--- config.mk ---
export PLATFORM = asap7
export DESIGN_NAME = uart_tx_arbiter
export DESIGN_NICKNAME = d
export VERILOG_FILES = /design/src/rtl/uart_tx_arbiter.sv
export SDC_FILE = /design/constraint.sdc
export NUM_CORES = 1
export LEC_CHECK = 0
export BUFFER_PORTS_ARGS = -buffer_cell BUFx4_ASAP7_75t_R
export CAP_MARGIN = 20
export CORE_AREA = 1 1 7 7.2
export CORNER = BC
export DETAILED_ROUTE_END_ITERATION = 6
export DIE_AREA = 0 0 8 8.2
export GPL_ROUTABILITY_DRIVEN = 0
export PLACE_DENSITY_LB_ADDON = 0.08
export SYNTH_ARGS = -nofsm -noshare
export SYNTH_HDL_FRONTEND = slang
export SYNTH_SLANG_ARGS = --single-unit
--- constraint.sdc ---
# times in ps, capacitances in fF
create_clock -name clk -period 410 [get_ports clk]
set_input_delay 20.5 -clock clk [delete_from_list [all_inputs] [get_ports clk]]
set_output_delay 20.5 -clock clk [all_outputs]
set_load 5 [all_outputs]
--- src/rtl/uart_tx_arbiter.sv ---
// uart_tx_arbiter: shares one UART TX core among NUM_REQ byte requesters.
// Build option UART_TX_ARB_FIXED_PRIO_EN selects fixed lowest-index priority; default is round-robin.
module uart_tx_arbiter #(
   parameter int unsigned NUM_REQ      = 4,
   parameter int unsigned WIDTH        = 8,
   parameter int unsigned BUSY_TIMEOUT = 4
) (
   input  logic                       clk,
   input  logic                       rst_n,
   input  logic [NUM_REQ-1:0]         req_valid,
   input  logic [NUM_REQ*WIDTH-1:0]   req_data,
   output logic [NUM_REQ-1:0]         req_ready,
   output logic                       tx_start,
   output logic [WIDTH-1:0]           tx_data,
   input  logic                       tx_busy,
   output logic [$clog2(NUM_REQ)-1:0] grant_id,
   output logic                       arb_busy,
   output logic                       err_timeout
);

   localparam int unsigned IDW = $clog2(NUM_REQ);
   localparam int unsigned CW  = $clog2(BUSY_TIMEOUT);

   typedef enum logic [1:0] {IDLE, LAUNCH, WAIT_BUSY, HOLD} state_t;

   state_t           r_state, w_next;
   logic [WIDTH-1:0] r_hold;
   logic [IDW-1:0]   r_grant_id;
   logic [IDW-1:0]   w_gnt;
   logic [IDW-1:0]   w_idx;
   logic [CW-1:0]    r_cnt;
   logic             r_tx_start;
   logic             r_err_timeout;
   logic             w_found;
   logic             w_accept;
   logic             w_timeout;
`ifndef UART_TX_ARB_FIXED_PRIO_EN
   logic [IDW-1:0]   r_rr_ptr;
`endif

   // Winner search: first valid requester scanning upward from the start index.
   always_comb begin
      w_found = 1'b0;
      w_gnt   = '0;
      w_idx   = '0;
      for (int unsigned k = 0; k < NUM_REQ; k++) begin
`ifdef UART_TX_ARB_FIXED_PRIO_EN
         w_idx = IDW'(k);
`else
         w_idx = IDW'((32'(r_rr_ptr) + k) % NUM_REQ);
`endif
         if (!w_found && req_valid[w_idx]) begin
            w_found = 1'b1;
            w_gnt   = w_idx;
         end
      end
   end

   always_ff @(posedge clk or negedge rst_n) begin
      if (!rst_n) r_state <= IDLE;
      else        r_state <= w_next;
   end

   always_comb begin
      w_next    = r_state;
      req_ready = '0;
      w_accept  = 1'b0;
      w_timeout = 1'b0;
      case (r_state)
         IDLE: begin
            if (w_found && !tx_busy) begin
               req_ready[w_gnt] = 1'b1;
               w_accept         = 1'b1;
               w_next           = LAUNCH;
            end
         end
         LAUNCH: w_next = WAIT_BUSY;
         WAIT_BUSY: begin
            if (tx_busy) begin
               w_next = HOLD;
            end else if (r_cnt == CW'(BUSY_TIMEOUT - 1)) begin
               w_timeout = 1'b1;
               w_next    = IDLE;
            end
         end
         HOLD: begin
            if (!tx_busy) w_next = IDLE;
         end
         default: w_next = IDLE;
      endcase
   end

   always_ff @(posedge clk or negedge rst_n) begin
      if (!rst_n) begin
         r_hold        <= '0;
         r_grant_id    <= '0;
         r_cnt         <= '0;
         r_tx_start    <= 1'b0;
         r_err_timeout <= 1'b0;
`ifndef UART_TX_ARB_FIXED_PRIO_EN
         r_rr_ptr      <= '0;
`endif
      end else begin
         r_tx_start    <= w_accept;
         r_err_timeout <= w_timeout;
         if (w_accept) begin
            r_hold     <= req_data[w_gnt*WIDTH +: WIDTH];
            r_grant_id <= w_gnt;
`ifndef UART_TX_ARB_FIXED_PRIO_EN
            r_rr_ptr   <= (w_gnt == IDW'(NUM_REQ - 1)) ? '0 : w_gnt + 1'b1;
`endif
         end
         if (r_state == LAUNCH)                     r_cnt <= '0;
         else if (r_state == WAIT_BUSY && !tx_busy) r_cnt <= r_cnt + 1'b1;
      end
   end

   assign tx_start    = r_tx_start;
   assign tx_data     = r_hold;
   assign grant_id    = r_grant_id;
   assign arb_busy    = (r_state != IDLE);
   assign err_timeout = r_err_timeout;

endmodule

==> parameters.txt, run 1 <==
Parameter                              Value

Clocking
  Clock root buffer    BUFx2
  CTS Hold Buffers Added    3
  TritonCTS clock tree    built
  Clock transition time at the flip-flop clock pins of the worst setup and hold paths    roughly 23 ps
  Number of clock sinks    18
  Buffer levels on the longest clock path    2
  Post-CTS setup-driven buffer insertion count    0
  Post_cts resized    0
  CTS Buf Count    3
  Clock network latency to the later pin of the worst-skew pair    between 30 and 40 ps
  H-tree depth    1

Worst hold path
  Path class of the lowest-slack min-delay path    input port to register

Finish
  Multi-input combinational cell area    8.179 um^2
  Antenna diode count    0
  Area taken by flip-flops and latches    6.823 um^2
  Share of post-route cells with drive strength above 1    0.4500
  Layout fillers    ~190
  Net count reported at finish    240
  Layout Area Growth over Synthesis    45.29%

Setup path
  Maximum cell stage delay along the critical path    approximately 65 ps
  Arrival @ worst endpoint    247 ps
  Start-to-end type of the worst setup path    register to output pin
  Type of destination of the critical path    output pin
  Critical path data required time    390 ps
  CP max-delay cell    DFFASRHQNx1
  Worst-path cell chain    NAND2x2 > OR3x1 > INVx2 > AND3x2 > BUFx4
  Crit path max fanout    13
  Critical path launch point type    register

Yosys
  Area of the mapped netlist    16.71 um^2
  Mapped Cells    approximately 130
  Sequential-to-total area share from yosys stat    0.4084
  Ys flop type    DFFASRHQNx1
  Cell type contributing the most total cell area after synthesis    DFFASRHQNx1
  Leading cell types by count after synthesis    INVx1 (21), DFFASRHQNx1 (18), AND2x2 (16)
  Post-synthesis area per instance    around 0.13 um^2
  FF+latch count, synth    18
  Top-area cell type share of the netlist area    0.4084
  Most repeated cell in the gate-level netlist after synthesis    INVx1
  Area contributors post-synth    DFFASRHQNx1 (41%), AND2x2 (8.4%), AO21x1 (7.3%)
  Number of unique standard cell types used by synthesis    26
  Warnings, synthesis    1
  Share of synthesized registers carrying an async set or reset    1.000

Global route
  Via count of the first global-routing pass    1454
  First-pass GRT wire length    between 600 and 700 um
  Pin count of the biggest net entering global routing    18
  Global route total overflow    0
  All-Layer GR Usage    0.07534

Route
  Detailed-routed wire length on M4    37 um
  Vias after detailed routing    1488
  Drt first-iter violations    26
  Uppermost layer routed    M5
  Detailed-routing wirelength on M2    approximately 130 um
  Routed length per placed instance    ~1.6 um
  Via count normalized by instance count    6.098
  Total length of routed wires    395 um
  DR WL M3    between 150 and 200 um
  Drt pass-1 iters    3
  Number of design rule violations left after detail routing    0
  Post-route antenna net violation count    0

STA
  Setup repair after global routing missed its margin    no
  Final period demand of the worst path    267.5 ps
  Hold Violations, Final    0
  Number of pins with negative max-slew slack in the final report    0
  Slew @ Worst Pin    92.95 ps
  Setup TNS    0 ps
  Max Clk Rate    3738 MHz
  Worst rel slew slack    0.7095
  Worst Clk Skew    2.557 ps
  Final Setup Violations    0
  Portion of the clock cycle consumed by the worst path in the final layout    0.6524
  Final hold slack    5.804 ps

Floorplanning
  Die Footprint    65.60 um^2
  CORE AREA    35.28 um^2
  I/O pin total    56
  Die extent in x    8 um
  Initial standard-cell utilization of the core    0.4736
  Die H    8.200 um
  Number of core rows    22

Power and ir drop
  LEAKAGE    0.01289 uW
  Sw Ratio    0.3982
  Areal power density over the cells    16230 nW/um^2
  Clock Power Share    0.106
  Internal power contribution    237.0 uW
  Highest ir drop seen on vdd    0.003924 V
  Net Sw Power    around 160 uW
  Part of the power in registers    0.321
  Gate power share    0.573

Place
  Port Buffers    55
  Post-DP HPWL    322.4 um

Run
  Total of max-cap violations    0

Run status
  Run status    completed
## power groups by stage
stage,registers (uW),clock network (uW),logic [uW]
floorplan,122,0,175
global placement,127,0,224
detailed placement,128,0,225
CTS,126,42.1,226
global route,128,43.4,234
finish,126,41.8,226
## flip-flops by register name (all words and copies together), names as in the netlist
| register | flops |
|---|---|
| tx_start | 1 |
| grant_id | 2 |
| r_rr_ptr | 2 |
| tx_data | 8 |
| err_timeout | 1 |
| r_cnt | 2 |
| r_state | 2 |
## worst max-delay path: cells and delay by family (launching register included)
kind / cells / cell delay, ps
buf+inv: 2 / 56
simple gates: 3 / 90
flops: 1 / 65
## kinds of logic after synthesis
family / share of synthesized area
AO/OA/AOI/OAI: 0.2740
XOR/XNOR: 0.009599
buffers and inverters: 0.09948
flip-flops: 0.4084
other: 0.002618
AND/OR/NAND/NOR: 0.2059
## placed cells by master, fill, tap and decap left out
cell         instances
INVx2                1
INVx1               21
BUFx2                6
TIEHIx1             18
NAND2x2              1
XNOR2x2              1
OR2x2                1
NAND2x1              3
NOR2x1               3
AND4x1               2
OAI21x1              1
OR4x1                1
BUFx4               55
AOI221x1             1
AO32x1               9
AO221x1              7
AND2x2              16
AO21x1              14
BUFx8                1
AOI21x1              2
OR3x1                4
AND3x1               6
AND3x2               1
OA211x2              1
DFFASRHQNx1         18
OA21x2               6
## layer usage
layer,track usage,vias up
M1,-,572
M2,0.1575,790
M3,0.1520,99
M4,0.02273,27
M5,0.03767,0
M6,0,0
M7,0,-
## metrics by stage
stage / worst slack (ps) / util / power (uW) / instances / area [um^2]
4_1_cts: 144.7 / 0.6880 / 394.5 / 244 / 24.28
3_5_place_dp: 181.9 / 0.6707 / 353.5 / 237 / 23.66
6_report: 142.5 / 0.6880 / 393.9 / 244 / 24.28
2_1_floorplan: 221.4 / - / 296.4 / 145 / 17.45
3_3_place_gp: 184.4 / 0.6707 / 350.9 / 237 / 23.66
5_1_grt: 133.8 / 0.6880 / 406.2 / 244 / 24.28
## final timing paths
kind | depth (start not counted) | to | from | slack (ps)
max | 5 | req_ready[2] | r_state[0]$_DFFE_PN0P_ | 143
min | 2 | r_state[0]$_DFFE_PN0P_ | tx_busy | 6
max reg2reg | 6 | tx_data[3]$_DFFE_PN0P_ | r_state[0]$_DFFE_PN0P_ | 175
min reg2reg | 1 | grant_id[1]$_DFFE_PN0P_ | grant_id[1]$_DFFE_PN0P_ | 40
max in group asynchronous | 4 | grant_id[0]$_DFFE_PN0P_ | rst_n | 365
min in group asynchronous | 3 | grant_id[1]$_DFFE_PN0P_ | rst_n | 11
## cell type report
| cell class | instances | area share |
|---|---|---|
| flip-flops and latches | 18 | 0.2811 |
| multi-input cells | 80 | 0.3369 |
| repair buffers | 58 | 0.2402 |
| inverters | 22 | 0.04024 |
| clock buffers | 4 | 0.01622 |
| well taps | 44 | 0.05285 |
| tie cells | 18 | 0.03243 |
Power figures use the tool's default switching activity.
==> inputs of run 2 (changes only) <==
--- a/config.mk
+++ b/config.mk
@@ -5,12 +5,13 @@
 export SDC_FILE = /design/constraint.sdc
 export NUM_CORES = 1
 export LEC_CHECK = 0
+export ABC_AREA = 1
 export BUFFER_PORTS_ARGS = -buffer_cell BUFx4_ASAP7_75t_R
 export CAP_MARGIN = 20
-export CORE_AREA = 1 1 7 7.2
+export CORE_AREA = 1 1 8.4 8.6
 export CORNER = BC
 export DETAILED_ROUTE_END_ITERATION = 6
-export DIE_AREA = 0 0 8 8.2
+export DIE_AREA = 0 0 9.4 9.6
 export GPL_ROUTABILITY_DRIVEN = 0
 export PLACE_DENSITY_LB_ADDON = 0.08
 export SYNTH_ARGS = -nofsm -noshare
==> constraint.sdc (replaced) <==
# times in ps, capacitances in fF
create_clock -name clk -period 222 [get_ports clk]
set_input_delay 11.1 -clock clk [delete_from_list [all_inputs] [get_ports clk]]
set_output_delay 11.1 -clock clk [all_outputs]
set_load 5 [all_outputs]
==> parameters.txt, run 2 <==
Parameter                              Value

Run status
  Run status    complete, but fails checks
  Violations in the final reports    negative setup slack

Clocking
  H-tree depth    1 (unchanged)
  Clock transition time at the flip-flop clock pins of the worst setup and hold paths    24 ps (about the same)
  Buffer levels on the longest clock path    2 (unchanged)
  TritonCTS clock tree    built
  Clock root buffer    BUFx2
  CTS Buf Count    3 (unchanged)
  Number of clock sinks    18 (unchanged)
  Clock network latency to the later pin of the worst-skew pair    33 ps (about the same)

STA
  Worst rel slew slack    0.8091 (+0.09953)
  Fin worst setup slack    -41.31 ps (-183.8 ps)
  Worst Clk Skew    2.034 ps (-0.5236 ps)
  Hold Violations, Final    0 (unchanged)
  Max Clk Rate    3798 MHz
  Slew @ Worst Pin    61.10 ps (-31.85 ps)
  Setup repair after global routing missed its margin    yes
  Portion of the clock cycle consumed by the worst path in the final layout    1.186
  Final Setup Violations    16 (+16)
  Number of pins with negative max-slew slack in the final report    0 (unchanged)
  Final period demand of the worst path    263.3 ps

Global route
  Pin count of the biggest net entering global routing    19 (+1)
  Via count of the first global-routing pass    2085 (+43%)
  First-pass GRT wire length    873 um (+36%)
  Global route total overflow    0 (unchanged)
  All-Layer GR Usage    0.07544 (+0.0001039)

Yosys
  Area of the mapped netlist    24.99 um^2 (+50%)
  Share of synthesized registers carrying an async set or reset    1.000 (unchanged)
  Leading cell types by count after synthesis    NOR2x1 (45), INVx1 (39), NAND2x1 (25)
  FF+latch count, synth    18 (unchanged)
  Warnings, synthesis    1 (unchanged)
  Number of unique standard cell types used by synthesis    24 (-7.7%)
  Most repeated cell in the gate-level netlist after synthesis    NOR2x1
  Area contributors post-synth    DFFASRHQNx1 (27%), NOR2x1 (16%), AOI21x1 (8.9%)
  Mapped Cells    217 (+70%)
  Post-synthesis area per instance    0.1152 um^2 (-12%)
  Top-area cell type share of the netlist area    0.2730 (-0.1353)
  Ys flop type    DFFASRHQNx1
  Cell type contributing the most total cell area after synthesis    DFFASRHQNx1
  Sequential-to-total area share from yosys stat    0.2730 (-0.1353)

Finish
  Most common cell after layout, fill and taps aside    BUFx4
  Commonest cells after routing, fill and taps aside    BUFx4 (51), BUFx3 (42), INVx1 (37)
  Area taken by flip-flops and latches    6.823 um^2 (unchanged)
  Flip-flop count of the largest register, all copies and words added    8 (unchanged)
  Multi-input combinational cell area    16.55 um^2 (+100%)
  Share of post-route cells with drive strength above 1    0.4797 (+0.02965)
  Net count reported at finish    384 (+60%)
  Antenna diode count    0 (unchanged)
  Post-layout utilization of the core    0.7478 (+0.05980)
  Layout fillers    280 (+47%)
  Layout Area Growth over Synthesis    60.21%
  Final cell area excluding filler cells    40.04 um^2 (+65%)

Route
  Via count normalized by instance count    5.312 (-13%)
  Total length of routed wires    520 um (+32%)
  Routed length per placed instance    1.307 um (-19%)
  Post-route antenna net violation count    0 (unchanged)
  Number of design rule violations left after detail routing    0 (unchanged)
  Drt pass-1 iters    3 (unchanged)
  Vias after detailed routing    2114 (+42%)
  Drt first-iter violations    13 (-50%)

Setup path
  CP max-delay cell    DFFASRHQNx1
  Critical path launch point type    register
  Type of destination of the critical path    output pin
  Arrival @ worst endpoint    252 ps (+5 ps)
  Start-to-end type of the worst setup path    register to output pin
  Worst-path cell chain    BUFx6f > XNOR2x2 > OAI21x1 > BUFx3 > AOI21x1 > NOR2x2 > NAND3x2 > BUFx3 > NOR2x2 > BUFx6f
  Crit path max fanout    6 (-7)
  Maximum cell stage delay along the critical path    54 ps (-11 ps)
  Critical path data required time    211 ps (-179 ps)
  Reg-to-reg setup timing slack    -31 ps (-206 ps)

Floorplanning
  Die Footprint    90.24 um^2 (+38%)
  Number of core rows    27 (+23%)
  Die extent in x    9.400 um (+18%)
  Initial standard-cell utilization of the core    0.4668 (-0.006786)
  CORE AREA    53.54 um^2 (+52%)
  I/O pin total    56 (unchanged)
  Die H    9.600 um (+17%)

Place
  Post-DP HPWL    411.7 um (+28%)
  Worst Setup Slack post-DPL    -19.25 ps (-201.1 ps)
  Placed standard-cell area    35.34 um^2 (+49%)
  Port Buffers    55 (unchanged)

Worst hold path
  Path class of the lowest-slack min-delay path    input port to register

Power and ir drop
  LEAKAGE    0.02585 uW (+100%)
  Areal power density over the cells    48150 nW/um^2 (+200%)
  Highest ir drop seen on vdd    0.01205 V (+210%)

Run
  Total of max-cap violations    0 (unchanged)
run 2: cell types whose count changed in the layout (fill, tap and decap cells not counted), moves of 10 or more:
cell     before  now
AOI21x1       2   19
BUFx3         0   42
NAND2x1       3   22
OR2x2         1   12
BUFx6f        0   15
NOR2x2        0   15
AND2x2       16    3
OAI21x1       1   11
NOR2x1        3   35
INVx1        21   37
run 2: path summary, 6_finish.rpt:
path                                         start                      end  cells after the start
max                        r_rr_ptr[0]$_DFFE_PN0P_             req_ready[1]                     10
max in group asynchronous                    rst_n  grant_id[0]$_DFFE_PN0P_                      3
max reg2reg                r_rr_ptr[0]$_DFFE_PN0P_   tx_data[7]$_DFFE_PN0P_                     13
min                                        tx_busy   r_state[0]$_DFFE_PN0P_                      3
min in group asynchronous                    rst_n       tx_start$_DFF_PN0_                      3
min reg2reg                 tx_data[1]$_DFFE_PN0P_   tx_data[1]$_DFFE_PN0P_                      3
run 2: through the flow:
stage	cells	hold WS (ps)	setup TNS, ps	power, uW
floorplan	234	-5.804	-381.8	1174
global placement	369	20.09	-185.5	1509
CTS	393	4.342	-444.1	1836
detailed placement	369	20.09	-223.5	1517
finish	398	5.217	-430.9	1928
global route	398	3.987	-561.8	1994
run 2: routing by layer:
| metal | routed length [um] | up-vias | track usage |
|---|---|---|---|
| M1 | - | 887 | - |
| M2 | 201 | 1096 | 0.1612 |
| M3 | 245 | 98 | 0.1517 |
| M4 | 41 | 31 | 0.03011 |
| M5 | 31 | 2 | 0.02434 |
| M6 | 0 | 0 | 0 |
| M7 | 0 | - | 0 |
run 2: repair_timing:
| action | 4_1_cts | 5_1_grt |
|---|---|---|
| setup buffers | 17 | 6 |
| gates resized for setup | 24 | 22 |
| gates cloned | 2 | 0 |
| endpoints found under the setup margin | 16 | 16 |
| pin swaps | 17 | 19 |
| hold endpoints to repair | 18 | 0 |
| hold buffers | 2 | 0 |
run 2: cell families after synthesis:
family,share of synthesized area
compound gates,0.1692
xor+xnor,0.01342
buf+inv,0.1091
other cells,0.001750
simple gates,0.4335
flops,0.2730
run 2: final cells by class:
cell class / instances / share of cell area
Tie cell: 18 / 0.01966
Clock buffer: 4 / 0.009832
Sequential cell: 18 / 0.1704
Timing Repair Buffer: 113 / 0.2997
Inverter: 41 / 0.04771
Tap cell: 54 / 0.03933
Multi-Input combinational cell: 150 / 0.4133
run 2: critical path, delay by kind of cell (launching register included):
| kind | cells | cell delay (ps) |
|---|---|---|
| AO/OA/AOI/OAI | 2 | 26 |
| XOR/XNOR | 1 | 25 |
| buffers and inverters | 4 | 71 |
| flip-flops | 1 | 54 |
| AND/OR/NAND/NOR | 3 | 40 |
run 2: power by group:
part | internal (uW) | leakage, uW | switching [uW]
clock | 38.6 | 0.000283 | 39.5
combinational | 791 | 0.0235 | 816
sequential | 200 | 0.00206 | 42.2
==> inputs of run 3 (changes only) <==
==> constraint.sdc (replaced) <==
# times in ps, capacitances in fF
create_clock -name clk -period 330 [get_ports clk]
set_input_delay 16.5 -clock clk [delete_from_list [all_inputs] [get_ports clk]]
set_output_delay 16.5 -clock clk [all_outputs]
set_load 5 [all_outputs]
==> parameters.txt, run 3 (synthesis gave the netlist of run 2 again) <==
Parameter                              Value

Run status
  Run status    completed

Worst hold path
  Path class of the lowest-slack min-delay path    input port to register
  Hold Path Cell Cnt    3 (unchanged)

Finish
  Layout Area Growth over Synthesis    32.91%
  Flip-flop count of the largest register, all copies and words added    8 (unchanged)
  Commonest cells after routing, fill and taps aside    BUFx4 (55), NOR2x1 (45), INVx1 (39)
  Share of post-route cells with drive strength above 1    0.3299 (-0.1497)
  Antenna diode count    0 (unchanged)
  Most common cell after layout, fill and taps aside    BUFx4
  Net count reported at finish    334 (-13%)

STA
  Worst Clk Skew    2.184 ps (+0.1501 ps)
  Setup TNS    0 ps (+430.9 ps)
  Final Setup Violations    0 (-16)
  Max Clk Rate    3229 MHz
  Number of pins with negative max-slew slack in the final report    0 (unchanged)
  Hold Violations, Final    0 (unchanged)
  Final hold slack    10.12 ps (+4.900 ps)
  Portion of the clock cycle consumed by the worst path in the final layout    0.9384
  Final period demand of the worst path    just over 300 ps
  Setup repair after global routing missed its margin    no
  Fin worst setup slack    20.32 ps (+61.63 ps)
  Slew @ Worst Pin    81.79 ps (+20.69 ps)
  Worst rel slew slack    0.7444 (-0.06466)

Power and ir drop
  Highest ir drop seen on vdd    0.007606 V (-37%)
  Areal power density over the cells    28250 nW/um^2 (-41%)
  LEAKAGE    0.01860 uW (-28%)

Setup path
  Type of destination of the critical path    output pin
  Critical path data required time    314 ps (+103 ps)
  Reg-to-reg setup timing slack    62 ps (+93 ps)
  Start-to-end type of the worst setup path    register to output pin
  Crit path from    r_rr_ptr[0]$_DFFE_PN0P_
  Arrival @ worst endpoint    293 ps (+41 ps)
  FF-to-FF End    tx_data[0]$_DFFE_PN0P_
  Timing endpoint of the critical path    req_ready[0]
  Crit path max fanout    25 (+19)
  Critical path launch point type    register
  Worst Reg2Reg Path Length in Cells    13 (unchanged)
  Launching point of the worst reg2reg path    r_rr_ptr[0]$_DFFE_PN0P_

Clocking
  Buffer levels on the longest clock path    2 (unchanged)
  Number of clock sinks    18 (unchanged)
  Clock root buffer    BUFx2
  TritonCTS clock tree    built
  Clock network latency to the later pin of the worst-skew pair    34 ps (about the same)
  H-tree depth    1 (unchanged)
  CTS Buf Count    3 (unchanged)
  Clock transition time at the flip-flop clock pins of the worst setup and hold paths    24 ps (about the same)

Route
  Post-route antenna net violation count    0 (unchanged)
  Drt pass-1 iters    2 (-1)
  Via count normalized by instance count    5.445 (+2.5%)
  Vias after detailed routing    1895 (-10%)
  Drt first-iter violations    48 (+35)
  Number of design rule violations left after detail routing    0 (unchanged)
  Routed length per placed instance    1.399 um (+7.1%)
  Total length of routed wires    487 um (-6.3%)

Place
  Post-DP HPWL    393.6 um (-4.4%)
  Worst Setup Slack post-DPL    45.02 ps (+64.27 ps)
  Port Buffers    55 (unchanged)

Run
  Total of max-cap violations    0 (unchanged)

Global route
  Global route total overflow    0 (unchanged)
  First-pass GRT wire length    790 um (-9.5%)
  Pin count of the biggest net entering global routing    26 (+7)
  Via count of the first global-routing pass    1855 (-11%)
  All-Layer GR Usage    0.06885 (-0.006589)

Floorplanning
  I/O pin total    56 (unchanged)
  Die extent in x    9.400 um (unchanged)
  Number of core rows    27 (unchanged)
  Initial standard-cell utilization of the core    0.4668 (unchanged)
  CORE AREA    53.54 um^2 (unchanged)
  Die Footprint    90.24 um^2 (unchanged)
  Die H    9.600 um (unchanged)
==> run 3: layout make-up <==
type | count | area [um^2]
clock buffers | 4 | 0.3937
inverters | 41 | 1.837
tie cells | 18 | 0.7873
multi-input cells | 150 | 15.40
well taps | 54 | 1.575
flip-flops and latches | 18 | 6.823
repair buffers | 63 | 6.401
fillers | 324 | 20.32
==> run 3: critical path, cell delays in order (launching register included) <==
cell and delay, ps:
DFFASRHQNx1 57, BUFx3 28, AND2x2 20, NOR2x1 13, NAND2x1 20, NOR2x2 12
NAND2x1 13, INVx1 9, OAI21x1 11, BUFx6f 23, AND4x1 27, BUFx4 22
==> run 3: worst min path at each step <==
stage / startpoint / slack (ps) / to
final: tx_busy / 10 / r_state[0]$_DFFE_PN0P_
after global routing: tx_busy / 9 / r_state[0]$_DFFE_PN0P_
after CTS: tx_busy / 10 / r_state[0]$_DFFE_PN0P_
after detailed placement: rst_n / 25 / r_rr_ptr[0]$_DFFE_PN0P_
after global placement: rst_n / 26 / r_rr_ptr[0]$_DFFE_PN0P_
after floorplan: rst_n / -0.4 / err_timeout$_DFF_PN0_
==> run 3: stage by stage <==
stage,area (um^2),util,power (uW),std cells
6_report,33.21,0.6204,938.4,348
5_1_grt,33.21,0.6204,977.1,348
4_1_cts,32.89,0.6144,931.1,345
3_5_place_dp,32.35,0.6043,877.0,339
3_3_place_gp,32.35,0.6043,875.3,339
2_1_floorplan,25.73,-,787.9,234
==> run 3: what timing repair did <==
action | CTS | global route
hold buffers | 2 | 0
setup endpoints to repair | 0 | 4
setup buffers | 0 | 3
hold endpoints to repair | 18 | 0
resized for setup | 0 | 0
==> run 3: routing by layer <==
metal  global-route usage  share of wire  routed length [um]  vias up
M3                 0.1241           0.42                 204       84
M1                      -              -                   -      790
M5                0.03554          0.076                  37        0
M2                 0.1569           0.42                 204      987
M4                0.02235          0.082                  40       34
M7                      0              0                   0        -
M6                      0              0                   0        0
==> run 3: power by group <==
part	switching (uW)	total [uW]	internal (uW)
registers	31.3	166	135
clock network	27.6	53.6	26.0
logic	447	719	272
